$ cat src/rtl/reu_xfer_seq.sv
// reu_xfer_seq -- REU DMA transfer sequencer.
//
// Takes the C64 bus through nDMA and moves one byte per PHI2 cycle between C64
// memory and REU RAM: stash, fetch, swap or verify. Bus strobes and the
// Next*/XferEnd/VerifyErr pulses are decoded from the registered state and the
// live BA input, so a BA=0 cycle is a clean wait cycle. nDMA and Busy are
// registered alongside the state. State changes on the falling edge of PHI2.
//
// Ports
//   PHI2, Reset                     clock (falling edge), synchronous active-high reset
//   ExecuteEN, XferType,
//   FF00DecodeEN, FF00WR, Length1   command inputs from the register block
//   BA                              VIC bus-available, 0 stalls
//   C64DIn, RAMDIn                  data bus samples
//   nDMA, Busy                      registered DMA request / transfer-active
//   C64AOE, C64RnW, C64DOut         C64 bus control and write data
//   RAMRD, RAMWR, RAMDOut           REU RAM strobes and write data
//   NextCA, NextREUA, XferEnd,
//   VerifyErr                       one-cycle status pulses
module reu_xfer_seq #(
  parameter int DMA_SETUP   = 2,
  parameter bit VERIFY_STOP = 1'b1,
  parameter int DATA_W      = 8
) (
  input  logic              PHI2,
  input  logic              Reset,
  input  logic              ExecuteEN,
  input  logic [1:0]        XferType,
  input  logic              FF00DecodeEN,
  input  logic              FF00WR,
  input  logic              Length1,
  input  logic              BA,
  input  logic [DATA_W-1:0] C64DIn,
  input  logic [DATA_W-1:0] RAMDIn,
  output logic              nDMA,
  output logic              Busy,
  output logic              C64AOE,
  output logic              C64RnW,
  output logic [DATA_W-1:0] C64DOut,
  output logic              RAMRD,
  output logic              RAMWR,
  output logic [DATA_W-1:0] RAMDOut,
  output logic              NextCA,
  output logic              NextREUA,
  output logic              XferEnd,
  output logic              VerifyErr
);

  typedef enum logic [2:0] {IDLE, ARM, SETUP, XFER, SWAPW, DONE} state_t;

  localparam logic [1:0] T_STASH  = 2'b00;
  localparam logic [1:0] T_FETCH  = 2'b01;
  localparam logic [1:0] T_SWAP   = 2'b10;
  localparam logic [1:0] T_VERIFY = 2'b11;

  state_t            state;
  state_t            stateNext;
  logic [7:0]        setupCnt;
  logic [DATA_W-1:0] c64Latch;
  logic [DATA_W-1:0] ramLatch;

  logic xferBa;
  logic swapBa;
  logic byteDone;
  logic mismatch;
  logic dmaNext;

  // Active bus cycles; Reset masks everything so an aborted cycle has no effect.
  assign xferBa   = (state == XFER)  && BA && !Reset;
  assign swapBa   = (state == SWAPW) && BA && !Reset;
  // A swap byte completes in its second (write-back) cycle.
  assign byteDone = (xferBa && (XferType != T_SWAP)) || swapBa;
  assign mismatch = xferBa && (XferType == T_VERIFY) && (C64DIn != RAMDIn);

  assign NextCA    = byteDone;
  assign NextREUA  = byteDone;
  assign XferEnd   = byteDone && Length1;
  assign VerifyErr = mismatch;

  assign C64AOE  = xferBa || swapBa;
  assign C64RnW  = !((xferBa && (XferType == T_FETCH)) || swapBa);
  assign RAMRD   = xferBa && (XferType != T_STASH);
  assign RAMWR   = (xferBa && (XferType == T_STASH)) || swapBa;
  assign C64DOut = (XferType == T_FETCH) ? RAMDIn : ramLatch;
  assign RAMDOut = (XferType == T_STASH) ? C64DIn : c64Latch;

  always_comb begin
    stateNext = state;
    case (state)
      IDLE:  if (ExecuteEN) stateNext = FF00DecodeEN ? ARM : SETUP;
      ARM: begin
        if (!ExecuteEN)  stateNext = IDLE;
        else if (FF00WR) stateNext = SETUP;
      end
      SETUP: if (BA && (setupCnt == 8'(DMA_SETUP - 1))) stateNext = XFER;
      XFER: begin
        if (BA) begin
          if (XferType == T_SWAP)            stateNext = SWAPW;
          else if (Length1)                  stateNext = DONE;
          else if (mismatch && VERIFY_STOP)  stateNext = DONE;
        end
      end
      SWAPW: if (BA) stateNext = Length1 ? DONE : XFER;
      DONE:  if (!ExecuteEN) stateNext = IDLE;
      default: stateNext = IDLE;
    endcase
  end

  assign dmaNext = (stateNext == SETUP) || (stateNext == XFER) || (stateNext == SWAPW);

  always_ff @(negedge PHI2) begin
    if (Reset) begin
      state    <= IDLE;
      setupCnt <= 8'd0;
      c64Latch <= '0;
      ramLatch <= '0;
      nDMA     <= 1'b1;
      Busy     <= 1'b0;
    end else begin
      state <= stateNext;
      nDMA  <= !dmaNext;
      Busy  <= dmaNext;
      // Halt-latency counter only advances while the VIC releases the bus.
      if (state != SETUP)
        setupCnt <= 8'd0;
      else if (BA)
        setupCnt <= setupCnt + 8'd1;
      if (xferBa && (XferType == T_SWAP)) begin
        c64Latch <= C64DIn;
        ramLatch <= RAMDIn;
      end
    end
  end

endmodule
$ cat config.mk
export PLATFORM = asap7
export DESIGN_NAME = reu_xfer_seq
export DESIGN_NICKNAME = d
export VERILOG_FILES = /design/src/rtl/reu_xfer_seq.sv
export SDC_FILE = /design/constraint.sdc
export NUM_CORES = 1
export LEC_CHECK = 0
export BUFFER_PORTS_ARGS = -buffer_cell BUFx4_ASAP7_75t_R
export CORE_ASPECT_RATIO = 0.6
export CORE_MARGIN = 2
export CORE_UTILIZATION = 35
export CORNER = BC
export CTS_BUF_LIST = BUFx4_ASAP7_75t_R
export DETAILED_ROUTE_END_ITERATION = 16
export PLACE_DENSITY_LB_ADDON = 0.25
export SETUP_SLACK_MARGIN = 2.0
export SLEW_MARGIN = 5
export SYNTH_ARGS = -nofsm -noshare
export SYNTH_HDL_FRONTEND = slang
export SYNTH_SLANG_ARGS = --single-unit
$ cat constraint.sdc
# times in ps, capacitances in fF
create_clock -name PHI2 -period 220 [get_ports PHI2]
set_input_delay 66 -clock PHI2 [delete_from_list [all_inputs] [get_ports PHI2]]
set_output_delay 66 -clock PHI2 [all_outputs]
set_load 2 [all_outputs]
# Yosys cells after proc, flatten, opt, wreduce, memory -nomap -nowiden
# Index checks and enable logic that the tools add are counted.
[totals]
regBits = 29
latchBits = 0
ram_bits = 0
rom_bits = 0
input_bits = 25
output_inout_bits = 26
wordCells = 63
memories = 0
[op_classes]
n_addsub = 1
n_mul = 0
div = 0
n_lt_le_gt_ge = 0
eq_ne = 15
shift = 0
mux = 15
n_bitwise = 0
n_reduce_logical = 26
[ops]
columns = ["operator", "n"]
rows = [
  ["two-way mux 3 bit", 11],
  ["case mux 3 bit (6 select lines)", 1],
  ["two-way mux 8 bit", 2],
  ["logical AND 1 bit", 13],
  ["equality test 3 x 2 -> 1 bit, second input constant", 4],
  ["equality test 3 bit, second input constant", 3],
  ["adder 8 x 1 -> 8 bit, second input constant", 1],
  ["equality test 8 x 1 -> 1 bit, second input constant", 1],
  ["!= test 8 bit", 1],
  ["logical OR 1 bit", 6],
  ["equality test 2 bit, second input constant", 2],
  ["equality test 3 x 1 -> 1 bit, second input constant", 1],
  ["logical NOT 1 bit", 3],
  ["logical NOT 3 bit", 1],
  ["!= test 3 x 2 -> 1 bit, second input constant", 1],
  ["equality test 2 x 1 -> 1 bit, second input constant", 1],
  ["logical NOT 2 bit", 1],
  ["two-way mux 2 bit", 1],
  ["!= test 2 bit, second input constant", 1],
  ["nonzero test 2 bit", 1],
  ["OR reduction 2 bit", 1],
]

# Longest topological paths before layout
# Gate-level depths: netlist (run 1).
[depth]
ltp_word = 14
depth_mapped = 9
ltp_nobuf = 5

==> impl_results.md, run 1 <==
- Layout area overhead: 53.4%
- Wire length on M2: 268 µm
- Max-slew headroom at the worst pin: 83.3%
- Static Leak: 32.4 nW
- Post-synth top flop: DFFLQNx1
- DR WL/cell: 1.80 µm
- Layout cell share with drive strength beyond 1: 61.7%
- Die height: 10.6 µm
- Synthesized cell area: 25.6 µm²
- CTS tree: built
- Inserted Diodes: 0
- CP Capture Type: primary output
- Slowest stage delay, CP: 50 ps
- DR WL M3: 258 µm
- Final Max Slew Viols: 0
- Total GRT Usage: 4.72%
- Fin area: 39.3 µm²
- Syn Area/Cell: 0.127 µm²
- # port buffers: 50
- Syn_nets: 226
- Setup violators final: 52
- Iteration-0 DRC Markers: 15
- Max-cap violation count: 0
- Area occupied by multi-input gates: 15.5 µm²
- Nets@finish: 322
- Max IR drop VDD: 7.23 mV
- Top cell type by total area after synthesis: DFFLQNx1
- First-pass GRT wire length: 988 µm
- Ys async rst share: 0%
- Sequential area share after synthesis: 33.0%
- Yosys reg bits: 29
- Clk sinks: 29
- Row Count: 23
- Worst min path class: reg -> reg
- Worst-Skew Late Latency: 42 ps
- Vias in the first global route: 2079
- Clock transition at path regs: 15 ps
- Worst Tran Pin Value: 53.5 ps
- WS Path Type: reg -> out
- Root Buffer: BUFx4
- DRC errors left: 0
- Status: complete, but fails checks
- Pwr Density: 12200 mW/mm²
- WL final: 619 µm
- Grt ovf: 0
- Synth top cells by count: OA21x2 (34), DFFLQNx1 (29), NAND2x1 (25)
- H-tree level count: 2
- Sequential Area: 8.47 µm²
- Placed cell area: 35.4 µm²
- # IOs: 51
- Startpoint Class: flop
- WHS: 59.7 ps
- Antenna Nets Post-Route: 0
- Setup ws final: -140 ps
- WP data required: 154 ps
- Final hold vios: 0
- Area contributors post-synth: DFFLQNx1 (33%), OA21x2 (14%), NAND2x1 (8.5%)
- Largest net degree at the start of global routing: 18
- Max clock buf depth: 2
- Worst path slowest cell: DFFLQNx2
- Die area: 160 µm²
- Routability Congestion: 0.531
- Post-CTS Hold Fix Bufs: 0
- Setup Skew: 2.10 ps
- 1st-pass router iterations: 2
- Fillers: 354
- CTS buffer count: 5
- Starting Density: 37.6%
- Via/cell ratio: 6.30
- Synth top area share: 33.0%
- Worst-path maximum fanout: 3
- Crit path arrival time: 294 ps
- Total power: 479 µW
- Yosys cell types: 26
- Failing checks: negative setup slack
- Synth Warn #: 1
- Core area: 68.1 µm²
- Post-DP HPWL: 483 µm
- RSZ-0062 raised after global routing: true
- Cell-by-cell trace of the critical path: INVx2, OR4x1, NOR2x1, AO21x2, AND2x4, BUFx6f
- Via count: 2166
- Chip Width: 15.0 µm
- M4 wire length: 52 µm
- Count leader, synth: OA21x2
- Cells after synthesis: 201
[worst max-delay path, delay by kind of cell (launching register included)]
family / cells / cell delay [ps]
compound gates: 1 / 18
buf+inv: 2 / 19
flops: 1 / 50
simple gates: 3 / 54
[per-stage QoR]
stage | instances | utilization (%) | setup TNS, ps | setup WS, ps
after CTS | 340 | 57.1 | -3504 | -141
after global routing | 344 | 57.7 | -3605 | -146
after floorplan | 201 | - | -2735 | -99.5
after detailed placement | 327 | 51.9 | -3845 | -106
final | 344 | 57.7 | -3454 | -140
after global placement | 327 | 51.9 | -3826 | -105
[worst paths after layout]
kind	startpoint	endpoint	slack, ps	cells past startpoint
setup / recovery	state[1]	XferEnd	-140	6
setup reg to reg	state[2]	Busy	39	6
hold reg to reg	setupCnt[7]	setupCnt[7]	60	2
hold / removal	setupCnt[7]	setupCnt[7]	60	2
[cells in the final DEF (no fill, tap or decap), types with 2 or more instances in the layout]
cell type	count
AND4x1	2
INVx3	2
AND2x4	2
OR3x1	4
NOR2x2	3
OA211x2	3
AOI21x1	2
BUFx6f	38
AND4x2	2
BUFx4f	17
NAND2x1	24
AND2x2	4
OR4x1	8
AND3x1	10
AO21x1	2
DFFLQNx1	28
OA21x2	34
OR5x1	2
OR2x2	4
INVx1	10
BUFx4	11
BUFx3	41
XOR2x2	10
OAI21x1	17
BUFx12f	3
NOR2x1	3
INVx2	3
[layer usage]
layer	global-route usage (%)	part of all wire, %	vias up
M4	2.10	8.4	36
M1	-	-	882
M2	10.6	43	1129
M3	8.23	42	119
M7	0	0	-
M5	2.12	6.5	0
M6	0	0	0
[cells by family after synthesis]
group,Yosys count,share of synthesized area (%)
buffers and inverters,29,8.14
xor gates and xnor gates,10,6.26
DFF,29,33.0
and+or+nand+nor,70,25.1
AOI/OAI and AO/OA,63,27.4
[power by group]
| part | switching, mW | internal [mW] | total, mW |
|---|---|---|---|
| logic | 0.0515 | 0.0798 | 0.131 |
| registers | 0.00284 | 0.202 | 0.205 |
| clock network | 0.0733 | 0.0688 | 0.142 |
[registers in the layout, indices dropped and copies added (netlist names)]
| signal | count |
|---|---|
| nDMA | 1 |
| Busy | 1 |
| setupCnt | 8 |
| state | 3 |
| c64Latch | 8 |
| ramLatch | 8 |
[area by class of cell]
| cell class | instances | area share [%] |
|---|---|---|
| multi-input cells | 143 | 39.5 |
| repair buffers | 104 | 31.6 |
| flip-flops and latches | 29 | 21.6 |
| well taps | 46 | 3.41 |
| inverters | 14 | 2.08 |
| clock buffers | 6 | 1.56 |
| clock inverters | 2 | 0.334 |
[repair_timing]
item,in CTS,in global routing
setup buffers,4,5
pin swaps,41,33
endpoints found under the setup margin,54,52
resized for setup,91,3
gates cloned,2,0
(Power assumes the default switching activity.)
==> run 2, diff against run 1 <==
Settings changed: CTS_CLUSTER_SIZE set to 25, RECOVER_POWER set to 100.
Clock period 220 ps to 310 ps, I/O delays scaled along.
==> run 2 against run 1 <==
The flow still finishes with violations (negative setup slack). Cell area fell by 0.15%. Wire length rose by 2.7%. Non-clock buffer count rose by 2. Critical path depth did not move. Combinational power fell by 29%. Worst setup slack improved by 18 ps. Clock skew fell by 0.28 ps. Global-route usage rose by 0.22 points. Flip-flop and latch count did not move. Highest routed layer unchanged.
==> impl_results.md, run 2 (synthesized netlist as in run 1, its figures left out) <==
- Vias in the first global route: 2073 (-0.29%)
- Placed cell area: 35.2 µm² (-0.41%)
- Clock power share: 29.9% (+0.2 points)
- Worst Tran Pin Value: 63.6 ps (+10.1 ps)
- Sequential share of power: 42.8% (about the same)
- First-pass GRT wire length: 1.02 mm (+3.3%)
- WHS Endpoint: setupCnt[2]
- WL final: 636 µm (+2.7%)
- R2r endpoint: Busy
- Layout cell share with drive strength beyond 1: 62.0% (+0.26 points)
- Worst path slowest cell: DFFLQNx2
- Inserted Diodes: 0 (unchanged)
- H-tree level count: 2 (unchanged)
- WS Path Type: reg -> out
- R2R depth: 8 (+2)
- Crit path arrival time: 340 ps (+45 ps)
- Post-CTS Hold Fix Bufs: 0 (unchanged)
- Nets@finish: 324 (+0.62%)
- Max-cap violation count: 0 (unchanged)
- Place WS: -87.8 ps (+18.5 ps)
- Row Count: 23 (unchanged)
- Final non-filler cell total: 346 (+0.58%)
- Worst min path class: reg -> reg
- Total GRT Usage: 4.94% (+0.22 points)
- Most common cell after layout, fill and taps aside: BUFx3
- DR WL/cell: 1.84 µm (+2.2%)
- Largest regs: c64Latch (8), ramLatch (8), setupCnt (8)
- Routability Congestion: 0.522 (-1.7%)
- Starting Density: 37.6% (unchanged)
- Max-slew headroom at the worst pin: 80.1% (-3.2 points)
- Final hold vios: 0 (unchanged)
- Worst-Skew Late Latency: 42 ps (about the same)
- Slowest stage delay, CP: 50 ps (about the same)
- Worst-path maximum fanout: 3 (unchanged)
- CTS tree: built
- Pwr Density: 8680 mW/mm² (-29%)
- Gate power share: 27.3% (-0.2 points)
- Final Max Slew Viols: 0 (unchanged)
- CTS buffer count: 5 (unchanged)
- DRC errors left: 0 (unchanged)
- Grt ovf: 0 (unchanged)
- Antenna Nets Post-Route: 0 (unchanged)
- Internal Power: 249 µW (-29%)
- Startpoint Class: flop
- Root Buffer: BUFx4
- Hold_sp: setupCnt[2]
- Total power: 340 µW (-29%)
- Switch share: 26.9% (+0.20 points)
- Iteration-0 DRC Markers: 47 (+32)
- Placed cell count: 328 (+0.31%)
- Net load switching power: 91.5 µW (-28%)
- Largest net degree at the start of global routing: 19 (+1)
- Final TNS setup: -2709 ps (+745 ps)
- Reg2reg start: state[1]
- Layout area overhead: 53.2%
- Status: complete, but fails checks
- Static Leak: 32.0 nW (-1.1%)
- Via/cell ratio: 6.22 (-1.2%)
- Setup violators final: 51 (-1.9%)
- Delay-heaviest family, CP: simple AND/OR/NAND/NOR gates
- Worst Hold Path Cells: 2 (unchanged)
- Worst path bufs/invs: 2 (unchanged)
- Setup Skew: 1.81 ps (-0.284 ps)
- # port buffers: 50 (unchanged)
- Core area: 68.1 µm² (unchanged)
- Clk sinks: 29 (unchanged)
- Clock transition at path regs: 14 ps (about the same)
- CP Capture Type: primary output
- Chip Width: 15.0 µm (unchanged)
- Via count: 2152 (-0.65%)
- WP data required: 217 ps (+63 ps)
- Fin area: 39.2 µm² (-0.15%)
- Max clock buf depth: 2 (unchanged)
- # IOs: 51 (unchanged)
- Reg2reg setup slack: 124 ps (+85 ps)
- Die area: 160 µm² (unchanged)
- Post-DP HPWL: 490 µm (+1.5%)
- Cell-by-cell trace of the critical path: INVx2, OR4x1, NOR2x1, AO21x2, AND2x4, BUFx6f
- 1st-pass router iterations: 3 (+1)
- Max IR drop VDD: 5.30 mV (-27%)
- Most frequent cells in the layout: BUFx3 (47), OA21x2 (34), BUFx6f (34)
- Setup ws final: -123 ps (+17.6 ps)
- RSZ-0062 raised after global routing: true
- Die height: 10.6 µm (unchanged)
- Failing checks: negative setup slack
## run 2: repair_timing
item	4_1_cts	5_1_grt
endpoints found under the hold margin	0	0
cloned	3	0
gates resized for setup	92	6
setup buffers	5	4
setup endpoints to repair	52	52
pin swaps	38	19
## run 2: how the worst max path moves through the flow
stage              start      end  cells after the start
5_1_grt         state[1]    RAMWR                      6
3_3_place_gp   C64DIn[7]     Busy                      6
3_5_place_dp   C64DIn[7]     Busy                      6
2_1_floorplan  C64DIn[7]     Busy                      7
4_1_cts         state[1]    RAMWR                      6
6_report        state[1]  XferEnd                      6
## run 2: power by group through the flow
stage                     Combinational (mW)  Clock (mW)  Sequential [mW]
after floorplan                       0.0454           0            0.149
final                                 0.0930       0.102            0.146
after global routing                  0.0965       0.109            0.146
after global placement                0.0819           0            0.150
after CTS                             0.0924       0.103            0.146
after detailed placement              0.0819           0            0.150
## run 2: cell type report
class,count,area [µm²]
Clock buffer,6,0.612
Clock inverter,2,0.131
Fill cell,360,28.9
Inverter,14,0.831
Multi-Input combinational cell,143,15.4
Sequential cell,29,8.47
Tap cell,46,1.34
Timing Repair Buffer,106,12.5
## run 2: per-layer routing
metal	GRT usage, %	wire length [µm]	vias to the layer above
M1	-	-	886
M6	0	0	0
M3	8.65	273	124
M7	0	0	-
M4	1.98	54	39
M5	2.04	37	0
M2	11.4	271	1103
## run 2: tightest hold or removal path: cells and delay by family (launching register included)
| kind | cells | cell delay, ps |
|---|---|---|
| simple gates | 2 | 19 |
| flops | 1 | 41 |
## run 2: per-stage QoR
step / utilization (%) / hold WS, ps
finish: 57.6 / 59.7
global route: 57.6 / 61.1
CTS: 57.4 / 59.4
detailed placement: 51.7 / 55.8
global placement: 51.7 / 56.5
floorplan: - / 54.2
==> run 3, diff against run 2 <==
==> constraint.sdc (replaced) <==
# times in ps, capacitances in fF
create_clock -name PHI2 -period 410 [get_ports PHI2]
set_input_delay 20.5 -clock PHI2 [delete_from_list [all_inputs] [get_ports PHI2]]
set_output_delay 20.5 -clock PHI2 [all_outputs]
set_load 2 [all_outputs]
==> run 3 against run 2 <==
The flow still finishes with violations (negative setup slack). Clock skew is 0.059 ps lower. Worst hold slack worse by 3.7 ps. Register-to-register slack better by 83 ps. Largest cell class unchanged. Combinational power is 40% lower. Non-clock buffer count is 43 lower. Global-route usage is 0.58 points lower. First-iteration DRC count is 38% higher. Critical endpoint unchanged.
==> impl_results.md, run 3 (synthesized netlist as in run 1, its figures left out) <==
- Slowest stage delay, CP: 50 ps (about the same)
- Root Buffer: BUFx4
- Final non-filler cell total: 303 (-12%)
- Max-cap violation count: 0 (unchanged)
- Static Leak: 23.4 nW (-27%)
- Vias in the first global route: 1814 (-12%)
- GR Util M4: 2.34% (+0.37 points)
- Worst-Skew Late Latency: 42 ps (about the same)
- Via/cell ratio: 6.50 (+4.5%)
- Most frequent cells in the layout: BUFx4 (49), OA21x2 (34), DFFLQNx1 (28)
- Via count: 1969 (-8.5%)
- Cell-by-cell trace of the critical path: INVx2, OR4x1, NOR2x1, AO21x1, AND2x2, BUFx6f
- Starting Density: 37.6% (unchanged)
- Max clock buf depth: 2 (unchanged)
- Chip Width: 15.0 µm (unchanged)
- Delay-heaviest family, CP: simple AND/OR/NAND/NOR gates
- Placed cell area: 31.2 µm² (-11%)
- Die area: 160 µm² (unchanged)
- Final Max Slew Viols: 0 (unchanged)
- Worst min path class: reg -> reg
- WS Path Type: reg -> out
- Placed cell count: 288 (-12%)
- Clk sinks: 29 (unchanged)
- Inserted Diodes: 0 (unchanged)
- Setup Skew: 1.75 ps (-0.0594 ps)
- Startpoint Class: flop
- Row Count: 23 (unchanged)
- Crit path arrival time: 393 ps (+53 ps)
- Status: complete, but fails checks
- DR WL/cell: 1.87 µm (+1.6%)
- Antenna Nets Post-Route: 0 (unchanged)
- Max-slew headroom at the worst pin: 63.3% (-17 points)
- Total GRT Usage: 4.35% (-0.58 points)
- Failing checks: negative setup slack
- Final TNS setup: -7.55 ps (+2701 ps)
- Fin area: 32.8 µm² (-16%)
- M3 usage in global routing: 7.33% (-1.3 points)
- DRC errors left: 0 (unchanged)
- Final hold vios: 0 (unchanged)
- Clock transition at path regs: 14 ps (about the same)
- M2 Track Usage GR: 10.0% (-1.4 points)
- Core Util, Final: 48.2% (-9.4 points)
- Iteration-0 DRC Markers: 65 (+38%)
- Worst-path maximum fanout: 3 (unchanged)
- CP Capture Type: primary output
- # port buffers: 50 (unchanged)
- Post-DP HPWL: 446 µm (-9.1%)
- Gr busiest metal: M2
- CTS buffer count: 5 (unchanged)
- WL final: 566 µm (-11%)
- Grt ovf: 0 (unchanged)
- Max IR drop VDD: 3.95 mV (-26%)
- Setup violators final: 3 (-94%)
- H-tree level count: 2 (unchanged)
- CTS tree: built
- Most common cell after layout, fill and taps aside: BUFx4
- RSZ-0062 raised after global routing: true
- First-pass GRT wire length: 906 µm (-11%)
- Largest net degree at the start of global routing: 33 (+14)
- Worst Tran Pin Value: 118 ps (+54.0 ps)
- Worst path slowest cell: DFFLQNx2
- Nets@finish: 281 (-13%)
- Setup ws final: -3.32 ps (+119 ps)
- Layout area overhead: 28.2%
- WP data required: 390 ps (+173 ps)
- 1st-pass router iterations: 2 (-1)
- Worst path bufs/invs: 2 (unchanged)
- Core area: 68.1 µm² (unchanged)
- Die height: 10.6 µm (unchanged)
- Pwr Density: 7200 mW/mm² (-17%)
- Layout cell share with drive strength beyond 1: 52.5% (-9.5 points)
- Routability Congestion: 0.544 (+4.2%)
- # IOs: 51 (unchanged)
- Largest regs: c64Latch (8), ramLatch (8), setupCnt (8)
[run 3: path summary, 6_finish.rpt]
check / cells after the start / slack, ps / endpoint / from
max: 6 / -3 / XferEnd / state[1]
min reg2reg: 2 / 56 / c64Latch[0] / c64Latch[0]
min: 2 / 56 / c64Latch[0] / c64Latch[0]
max reg2reg: 7 / 207 / ramLatch[2] / state[1]
[run 3: worst register-to-register path: stages (launching register included)]
cell and delay (ps):
DFFLQNx2 53, NOR2x2 11, AND4x2 33, BUFx6f 17, BUFx3 13, NAND2x1 7, BUFx6f 23, OA21x2 39
[run 3: metal layers]
metal	wire length, µm	vias to the layer above
M1	-	800
M2	243	1016
M3	228	118
M4	59	35
M5	35	0
M6	0	0
M7	0	-
[run 3: through the flow]
stage               hold WS [ps]  setup WS [ps]  total power [mW]
floorplan                   55.0           34.9             0.146
global placement            56.7           17.6             0.167
detailed placement          57.1           16.3             0.167
CTS                         56.1          -3.55             0.237
global route                57.1          -8.41             0.244
finish                      55.9          -3.32             0.236
[run 3: repair_timing]
item,4_1_cts,5_1_grt
setup endpoints to repair,8,8
gates resized for setup,14,0
setup buffers,5,2
hold buffers,0,0
pin swaps,4,1
[run 3: cell type report]
cell class | count | area [µm²]
clock buffer | 5 | 0.510
clock inverter | 3 | 0.175
fill | 378 | 35.3
inverter | 14 | 0.642
multi-input combinational | 143 | 15.1
sequential | 29 | 8.47
tap | 46 | 1.34
timing repair buffer | 63 | 6.56
[run 3: power breakdown]
| group | switching (mW) | internal (mW) |
|---|---|---|
| registers | 0.00157 | 0.109 |
| logic | 0.0240 | 0.0316 |
| clock network | 0.0392 | 0.0315 |
